==> src/rtl/minmax_stream.sv <==
// Streaming min/max finder: takes NI samples one beat at a time and reports the
// extreme value and its lowest index over a valid/ready output.
module minmax_stream #(
  parameter int W    = 5,
  parameter int NI   = 9,
  parameter int IDXW = $clog2(NI)
) (
  input  logic            clk,
  input  logic            rst,
  input  logic            us_sel,
  input  logic            min_max_sel,
  input  logic            in_valid,
  output logic            in_ready,
  input  logic [W-1:0]    in_data,
  output logic            out_valid,
  input  logic            out_ready,
  output logic [W-1:0]    result,
  output logic [IDXW-1:0] index
);

  typedef enum logic {ACC, DONE} state_t;

  state_t          r_state, w_state_nxt;
  logic [IDXW-1:0] r_cnt;
  logic [W-1:0]    r_best;
  logic [IDXW-1:0] r_best_idx;
  logic            r_us, r_mm;
  logic [W-1:0]    r_result;
  logic [IDXW-1:0] r_index;

  logic            w_accept, w_first, w_last, w_lt, w_gt, w_take;
  logic [W-1:0]    w_best_nxt;
  logic [IDXW-1:0] w_idx_nxt;

  assign w_accept = in_valid && in_ready;
  assign w_first  = (r_cnt == '0);
  assign w_last   = (r_cnt == IDXW'(NI - 1));

  // Strict compares under the latched mode, so ties keep the earlier sample.
  assign w_lt   = r_us ? ($signed(in_data) < $signed(r_best)) : (in_data < r_best);
  assign w_gt   = r_us ? ($signed(in_data) > $signed(r_best)) : (in_data > r_best);
  assign w_take = w_first || (r_mm ? w_gt : w_lt);

  assign w_best_nxt = w_take ? in_data : r_best;
  assign w_idx_nxt  = w_take ? r_cnt   : r_best_idx;

  always_ff @(posedge clk or posedge rst) begin
    if (rst) r_state <= ACC;
    else     r_state <= w_state_nxt;
  end

  always_comb begin
    // NOTE: every output gets a default first so no path leaves it unassigned (no latch).
    w_state_nxt = r_state;
    in_ready    = 1'b0;
    out_valid   = 1'b0;
    case (r_state)
      ACC: begin
        in_ready = 1'b1;
        if (in_valid && w_last) w_state_nxt = DONE;
      end
      DONE: begin
        out_valid = 1'b1;
        if (out_ready) w_state_nxt = ACC;
      end
      default: w_state_nxt = ACC;
    endcase
  end

  always_ff @(posedge clk or posedge rst) begin
    if (rst) begin
      r_cnt      <= '0;
      r_best     <= '0;
      r_best_idx <= '0;
      r_us       <= 1'b0;
      r_mm       <= 1'b0;
      r_result   <= '0;
      r_index    <= '0;
    end else if (w_accept) begin
      r_cnt      <= w_last ? '0 : r_cnt + 1'b1;
      r_best     <= w_best_nxt;
      r_best_idx <= w_idx_nxt;
      if (w_first) begin
        r_us <= us_sel;
        r_mm <= min_max_sel;
      end
      if (w_last) begin
        r_result <= w_best_nxt;
        r_index  <= w_idx_nxt;
      end
    end
  end

  assign result = r_result;
  assign index  = r_index;

endmodule
==> config.mk <==
export PLATFORM = asap7
export DESIGN_NAME = minmax_stream
export DESIGN_NICKNAME = d
export VERILOG_FILES = /design/src/rtl/minmax_stream.sv
export SDC_FILE = /design/constraint.sdc
export NUM_CORES = 1
export LEC_CHECK = 0
export BUFFER_PORTS_ARGS = -buffer_cell BUFx2_ASAP7_75t_R
export CAP_MARGIN = 20
export CORE_MARGIN = 0.5
export CORE_UTILIZATION = 35
export CORNER = TC
export CTS_CLUSTER_DIAMETER = 10
export DETAILED_ROUTE_END_ITERATION = 8
export HOLD_SLACK_MARGIN = 10.0
export PLACE_DENSITY = 0.57
export SLEW_MARGIN = 20
export SYNTH_ARGS = -nofsm -noshare
export SYNTH_HDL_FRONTEND = slang
export SYNTH_SLANG_ARGS = --single-unit
==> constraint.sdc <==
# times in ps, capacitances in fF
create_clock -name clk -period 274 [get_ports clk]
set_clock_uncertainty 15 [all_clocks]
set_input_delay 0 -clock clk [delete_from_list [all_inputs] [get_ports clk]]
set_output_delay 0 -clock clk [all_outputs]
set_load 0.5 [all_outputs]
# Word-level counts from Yosys, hierarchy flattened
# Cells that the tools add are included.
# word_totals
reg_bits,25
inputBits,11
out_inout_bits,11
word_cells,32
# op_classes
add_sub_neg,1
order_cmp,4
n_eq_ne,1
muxes,11
n_bitwise,1
n_reduce_logical,6
# op_table
cell,count
5-bit greater-than comparator,2
5-bit < comparator,2
4-bit 2-to-1 mux,2
1-bit 2-to-1 mux,7
5-bit 2-to-1 mux,1
4-bit by 1-bit adder with 4-bit output (second input constant),1
4-bit == test (second input constant),1
4-bit zero test,1
2-bit AND reduction,2
1-bit logical AND,2
1-bit one-hot mux with 2 select lines,1
1-bit logical OR,1
1-bit inverter,1

# Longest topological paths before layout
# Gate-level depths: netlist of run 1.
# depth
word_depth,5
mapped_depth,7

# Worst setup path before layout of run 1
# OpenSTA, ideal clock, no wires.
# synth_path
path_type,reg-to-reg
start,register r_best[1]
end,register r_best[4]
setup_ps,18.7
arrival_ps,266.7
required_time_ps,240.3
slack_ps,-26.5
path_stages_with_launch,8
path_buffers,1
cell_sequence,DFFASRHQNx1 > OA22x2 > AND4x1 > OA211x2 > OA21x2 > AO21x1 > BUFx6f > AO21x2
# synth_via
elab_chain_len,5
word_cells_on_any_way,9
cone_classes,order compare: 4; mux: 4; reduce/logical: 1
# synth_lines
item,line,source
"start, declared",25,logic [W-1:0] r_best;
"start signal, assigned",81,r_best <= w_best_nxt;
5-bit < comparator / 5-bit greater-than comparator (equally long branches),"40, 41",
"1-bit 2-to-1 mux, on equally long branches","40, 41",
1-bit 2-to-1 mux (*),42,assign w_take = w_first || (r_mm ? w_gt : w_lt);
1-bit logical OR (*),42,
5-bit 2-to-1 mux (*),44,assign w_best_nxt = w_take ? in_data : r_best;
# Mark *: on every way between the ends. The rest lies on a longest branch, timed or not.
# A chain may end at the register's enable or synchronous reset.

# Final worst setup path of run 1
# layout_path
start,register r_best[2]
end,register r_result[4] (netlist: result[4])
# layout_via
elab_chain_len,5
word_cells_on_any_way,9
cone_classes,order compare: 4; mux: 4; reduce/logical: 1
# layout_lines
item,line,source
5-bit < comparator / 5-bit greater-than comparator (equally long branches),"40, 41",
"1-bit 2-to-1 mux, on equally long branches","40, 41",
1-bit 2-to-1 mux (*),42,
1-bit logical OR (*),42,
5-bit 2-to-1 mux (*),44,
"end signal, assigned",88,r_result <= w_best_nxt;
"end, declared",28,logic [W-1:0] r_result;
# Marked as above.

==> flow_metrics.py, run 1 <==
metrics = {
    "routing": {
        "drt-vias-per-instance": 5.84,
        "post_drt_wl_per_cell_um": 1.47,
        "postRouteAntennaNets": 0,
        "route.detailed.drc": 0,
        "vias": 1712,
        "postRouteWirelength_um": 431,
        "dr.pass1.iters": 4,
        "first_iter_violations": 3,
    },
    "synthesis": {
        "post-synth-top-area-fraction": 0.444,
        "yosys.area.top_type": "DFFASRHQNx1",
        "ys_warn_count": 1,
        "ys_seq_area_frac": 0.444,
        "synth_ff_type": "DFFASRHQNx1",
        "synth_comb_area_leader": "compound AO/OA/AOI/OAI gates",
        "synth_common_cells": "DFFASRHQNx1 (25), INVx1 (19), OA211x2 (11)",
        "synth_cell_types": 27,
        "synth_area_leaders": "DFFASRHQNx1 (44%), OA211x2 (6.0%), AOI21x1 (5.5%), AOI221x1 (4.8%), INVx1 (3.9%)",
        "synth_fa_ha_area_frac": 0,
        "synth-xor-area-share": 0.0150,
        "async_reset_ff_frac": 1.00,
        "synth_seq_cells": 25,
        "syn_area_um2": 21.4,
        "yosys.area_share.simple": 0.161,
        "synth.most_common_cell": "DFFASRHQNx1",
        "syn_inst": 143,
        "syn_avg_cell_area_um2": 0.149,
        "synth_compound_gate_area_share": 0.301,
    },
    "cts": {
        "cts_sinks": 25,
        "clock_latency_ps": 52,
        "clkSlewWorstSetupHoldPaths_ps": 44,
        "cts.path.max_buffers": 2,
        "cts_tree": "done",
        "cts-buffers-inserted": 3,
        "cts_root_buffer": "BUFx2",
        "h-tree-depth": 1,
    },
    "worst_setup_path": {
        "cp_max_fo": 7,
        "crit_path_max_incr_delay_ps": 78,
        "crit_path_start_kind": "flop",
        "cp.required_ps": 291,
        "endpoint_kind": "flop",
        "cp.arrival_ps": 324,
        "cp_cell_sequence": "OR2x2 -> AND4x1 -> OA211x2 -> OA21x2 -> BUFx6f -> NAND2x2 -> AOI221x1",
        "crit_type": "reg2reg",
        "crit_path_top_delay_cell": "DFFASRHQNx1",
    },
    "pwr": {
        "switching_share": 0.395,
        "power.density_nw_per_um2": 20700,
        "clkPwrFrac": 0.098,
        "p_seq_frac": 0.337,
        "peakVddDrop_mv": 4.62,
        "power.internal_mw": 0.373,
        "combPwrFrac": 0.565,
        "p_leak_nw": 21.5,
        "p_switching_mw": 0.244,
    },
    "floorplan": {
        "fp.dieH_um": 8.81,
        "fp.dieW_um": 8.81,
        "start_util": 0.366,
        "io_pins": 22,
        "core-area_um2": 58.4,
        "dieArea_um2": 77.7,
        "rows": 28,
    },
    "timing": {
        "max_freq_ghz": 3.26,
        "relSlewSlack": 0.310,
        "setup_ws_ps": -32.8,
        "hold_violations": 0,
        "report.final.setup_viol": 18,
        "timing_worst_slew_pin_value_ps": 221,
        "finalMaxSlewViolations": 0,
        "fin_crit_sh": 1.12,
        "grt_setup_unrepaired": "yes",
        "min_period_ps": 307,
    },
    "global_routing": {
        "grt_pass1_wl_um": 734,
        "grt_max_degree": 26,
        "gr-max-usage-layer": "M2",
        "m4_usage": 0.0133,
        "grt_util_m2": 0.170,
        "grt_use_total": 0.0733,
        "grt_pass1_vias": 1701,
        "use_m3": 0.155,
        "gr-total-overflow": 0,
    },
    "final_layout": {
        "areaGrowthSynthToFinish_pct": 39.4,
        "postLayoutCellArea_um2": 29.8,
        "antenna_cells": 0,
        "stdcell_count": 293,
        "drive_gt1_frac": 0.464,
        "num-fill-cells": 310,
        "fin_nets": 249,
    },
    "min_path": {
        "hold_class": "in2reg",
    },
    "placed_design": {
        "placed_area_um2": 26.4,
        "gp_congestion": 0.564,
        "dp_cells": 252,
        "hpwl_um": 291,
        "port-buffer-count": 21,
    },
    "run_status": {
        "failed_checks": "negative setup slack",
        "status": "finished with violations",
    },
    "job": {
        "max_cap_viol_count": 0,
    },
}
-- worst paths after layout --
kind                       startpoint         to  slack, ps  cells past startpoint
setup / recovery            r_best[2]  result[4]        -33                      7
hold / removal             in_data[1]  result[1]         10                      6
setup reg to reg            r_best[2]  result[4]        -33                      7
hold reg to reg              index[3]   index[3]         40                      1
max in group asynchronous         rst   r_cnt[3]        190                      4
min in group asynchronous         rst   index[0]         17                      4
-- metrics by stage --
step	worst slack (ps)	power (mW)	hold WS, ps	TNS, ps	utilization
final	-32.8	0.618	9.69	-498	0.510
after global routing	-39.0	0.642	10.7	-621	0.510
after CTS	-31.3	0.619	10.1	-486	0.510
after detailed placement	-35.9	0.527	-1.57	-574	0.453
after global placement	-32.2	0.523	-1.85	-508	0.453
after floorplan	-24.0	0.451	-18.2	-315	-
-- worst max-delay path: cells and delay by family, from the launching register on --
kind,cells,cell delay [ps]
AOI/OAI and AO/OA,3,90
buffers and inverters,1,22
and+or+nand+nor,3,80
DFF,1,78
-- placed cells by master (no fill, tap or decap) --
cell type / n
AND2x2: 2
AND3x1: 6
AND4x1: 7
AO21x1: 3
AO21x2: 7
AO22x1: 2
AOI21x1: 10
AOI221x1: 5
AOI22x1: 1
BUFx10: 1
BUFx2: 58
BUFx3: 13
BUFx6f: 4
DFFASRHQNx1: 25
INVx1: 19
NAND2x1: 5
NAND2x2: 1
NAND3x1: 1
NOR2x1: 8
OA211x2: 11
OA21x2: 4
OA22x2: 1
OA31x2: 3
OAI21x1: 6
OR2x2: 3
OR3x1: 3
OR5x1: 1
TIEHIx1: 25
XOR2x2: 2
-- logic make-up (layout without fill, tap and decap cells) --
logic type	Yosys count	count (layout)
AOI/OAI and AO/OA	50	53
and+or+nand+nor	37	37
buffers and inverters	28	95
DFF	25	25
xor gates and xnor gates	2	2
other	1	25
-- power by group through the flow --
stage	logic (mW)	registers (mW)	clock network, mW
CTS	0.349	0.208	0.0619
floorplan	0.238	0.212	0
finish	0.349	0.208	0.0607
global route	0.365	0.211	0.0652
global placement	0.312	0.211	0
detailed placement	0.315	0.213	0
-- flip-flops by register name, indices dropped and copies added, names as in the netlist --
| name | count |
|---|---|
| r_best_idx | 4 |
| r_state | 1 |
| r_us | 1 |
| r_best | 5 |
| r_cnt | 4 |
| result | 5 |
| r_mm | 1 |
| index | 4 |
-- layer usage --
layer  part of all wire  wire length (um)
M2                 0.40               174
M3                 0.52               223
M4                0.056                24
M5                0.019                 8
M6                    0                 0
M7                    0                 0
-- final cells by class --
cell class              instances  area (um2)  area share
repair buffers                 72        5.73       0.192
well taps                      56        1.63      0.0548
inverters                      19       0.831      0.0279
clock buffers                   4       0.423      0.0142
multi-input cells              92        10.6       0.356
tie cells                      25        1.09      0.0367
flip-flops and latches         25        9.48       0.318
-- repair_timing --
action,in CTS,in global routing
endpoints found under the setup margin,18,18
hold endpoints to repair,46,0
setup buffers,0,0
gates cloned,3,0
hold buffers,34,0
pin swaps,17,9
resized for setup,4,0
(Power assumes the default switching activity.)
==> run 2: changes to the inputs <==
--- a/config.mk
+++ b/config.mk
@@ -13,7 +13,7 @@
 export CTS_CLUSTER_DIAMETER = 10
 export DETAILED_ROUTE_END_ITERATION = 8
 export HOLD_SLACK_MARGIN = 10.0
-export PLACE_DENSITY = 0.57
+export PLACE_DENSITY = 0.55
 export SLEW_MARGIN = 20
 export SYNTH_ARGS = -nofsm -noshare
 export SYNTH_HDL_FRONTEND = slang
==> constraint.sdc (replaced) <==
# times in ps, capacitances in fF
create_clock -name clk -period 283 [get_ports clk]
set_clock_uncertainty 15 [all_clocks]
set_input_delay 0 -clock clk [delete_from_list [all_inputs] [get_ports clk]]
set_output_delay 0 -clock clk [all_outputs]
set_load 0.5 [all_outputs]
==> run 2 against run 1 <==
The run still ends with negative setup slack unresolved. Largest cell class unchanged. Count of clock-buffer cells in the layout is the same. Register-to-register slack improved by 7 ps. Routed wire length increased by 3.9%. Critical endpoint is now index[3].
==> flow_metrics.py, run 2 (synthesized netlist as in run 1, its figures left out) <==
metrics = {
    "run_status": {
        "status": "finished with violations",
        "failed_checks": "negative setup slack",
    },
    "timing": {
        "timing_worst_slew_pin_value_ps": 220,
        "fin_crit_sh": 1.09,
        "max_freq_ghz": 3.24,
        "setup_tns_ps": -352,
        "report.final.setup_viol": 18,
        "setup_ws_ps": -26.0,
        "grt_setup_unrepaired": "yes",
        "min_period_ps": 309,
        "finalMaxSlewViolations": 0,
        "relSlewSlack": 0.313,
        "hold_violations": 0,
    },
    "routing": {
        "route.detailed.drc": 0,
        "first_iter_violations": 28,
        "dr.pass1.iters": 4,
        "postRouteAntennaNets": 0,
        "postRouteWirelength_um": 448,
        "vias": 1752,
        "post_drt_wl_per_cell_um": 1.51,
        "drt-vias-per-instance": 5.90,
    },
    "placed_design": {
        "gp_congestion": 0.542,
        "pre_cts_ws_ps": -25.1,
        "hpwl_um": 302,
        "port-buffer-count": 21,
        "placed_area_um2": 26.4,
    },
    "floorplan": {
        "fp.dieW_um": 8.81,
        "rows": 28,
        "io_pins": 22,
        "core-area_um2": 58.4,
        "start_util": 0.366,
        "fp.dieH_um": 8.81,
        "dieArea_um2": 77.7,
    },
    "worst_setup_path": {
        "crit_path_top_delay_cell": "DFFASRHQNx1",
        "crit_path_start_kind": "flop",
        "crit_type": "reg2reg",
        "cp.arrival_ps": 327,
        "cp_max_fo": 7,
        "cp.required_ps": 301,
        "cp_cell_sequence": "AO22x1 -> AO22x1 -> OA211x2 -> OA21x2 -> BUFx6f -> AND4x1 -> AOI21x1",
        "endpoint_kind": "flop",
        "crit_path_max_incr_delay_ps": 82,
        "crit_path_frequent_cell": "AO22x1",
    },
    "final_layout": {
        "drive_gt1_frac": 0.473,
        "areaGrowthSynthToFinish_pct": 40.1,
        "antenna_cells": 0,
        "layout_common_cells": "BUFx2 (63), DFFASRHQNx1 (25), TIEHIx1 (25), INVx1 (19), BUFx3 (13)",
        "fin_nets": 253,
        "layout_commonest_cell": "BUFx2",
        "final_util": 0.513,
        "postLayoutCellArea_um2": 29.9,
    },
    "global_routing": {
        "grt_pass1_wl_um": 756,
        "grt_max_degree": 26,
        "grt_pass1_vias": 1681,
        "gr-total-overflow": 0,
        "grt_use_total": 0.0768,
    },
    "cts": {
        "cts_tree": "done",
        "clkSlewWorstSetupHoldPaths_ps": 44,
        "cts.path.max_buffers": 2,
        "clock_latency_ps": 51,
        "cts_sinks": 25,
        "h-tree-depth": 1,
        "cts_root_buffer": "BUFx2",
        "cts_setup_buffers": 0,
        "cts-buffers-inserted": 3,
    },
    "pwr": {
        "p_seq_frac": 0.341,
        "power.density_nw_per_um2": 19700,
        "switching_share": 0.403,
        "p_leak_nw": 22.0,
        "clkPwrFrac": 0.079,
        "power.internal_mw": 0.352,
        "combPwrFrac": 0.580,
        "peakVddDrop_mv": 4.62,
        "p_switching_mw": 0.237,
    },
    "job": {
        "max_cap_viol_count": 0,
    },
    "min_path": {
        "hold_class": "in2reg",
    },
}
-- run 2: power by group through the flow --
stage	combinational [mW]	sequential, mW	clock [mW]
6_report	0.342	0.201	0.0467
5_1_grt	0.358	0.204	0.0499
4_1_cts	0.337	0.202	0.0472
3_5_place_dp	0.303	0.206	0
3_3_place_gp	0.299	0.205	0
2_1_floorplan	0.231	0.206	0
-- run 2: area by class of cell --
type,instances,area [um2]
Fill cell,323,28.4
Multi-Input combinational cell,92,10.6
Sequential cell,25,9.48
Timing Repair Buffer,76,6.02
Tap cell,56,1.63
Tie cell,25,1.09
Inverter,19,0.831
Clock buffer,4,0.292
-- run 2: routing by layer --
metal | wire length [um] | vias to the layer above | part of all wire | track usage
M5 | 8 | 0 | 0.018 | 0.0189
M4 | 29 | 16 | 0.065 | 0.0128
M2 | 170 | 976 | 0.38 | 0.175
M6 | 0 | 0 | 0 | 0
M3 | 240 | 79 | 0.54 | 0.164
M7 | 0 | - | 0 | 0
M1 | - | 681 | - | -
-- run 2: worst max-delay path: cells and delay by family, from the launching register on --
family / cells / cell delay, ps
AOI/OAI and AO/OA: 5 / 150
DFF: 1 / 82
buffers and inverters: 1 / 22
and+or+nand+nor: 1 / 20
-- run 2: metrics by stage --
| stage | std cells | total power [mW] | hold slack, ps |
|---|---|---|---|
| 5_1_grt | 297 | 0.612 | 12.0 |
| 3_5_place_dp | 252 | 0.509 | -1.78 |
| 6_report | 297 | 0.590 | 12.2 |
| 4_1_cts | 297 | 0.586 | 11.6 |
| 3_3_place_gp | 252 | 0.503 | -1.53 |
| 2_1_floorplan | 167 | 0.436 | -18.2 |
-- run 2: final timing paths --
path / slack [ps] / to / startpoint / cells past startpoint
max: -26 / index[3] / r_best[1] / 7
min: 12 / result[4] / in_data[4] / 6
max reg2reg: -26 / index[3] / r_best[1] / 7
min reg2reg: 40 / index[1] / index[1] / 1
max in group asynchronous: 197 / r_cnt[2] / rst / 4
min in group asynchronous: 17 / result[2] / rst / 4
-- run 2: repair_timing --
item / 4_1_cts / 5_1_grt
hold buffers: 38 / 0
hold endpoints to repair: 46 / 0
endpoints found under the setup margin: 18 / 18
resized for setup: 4 / 2
gates cloned: 3 / 0
pin swaps: 14 / 11
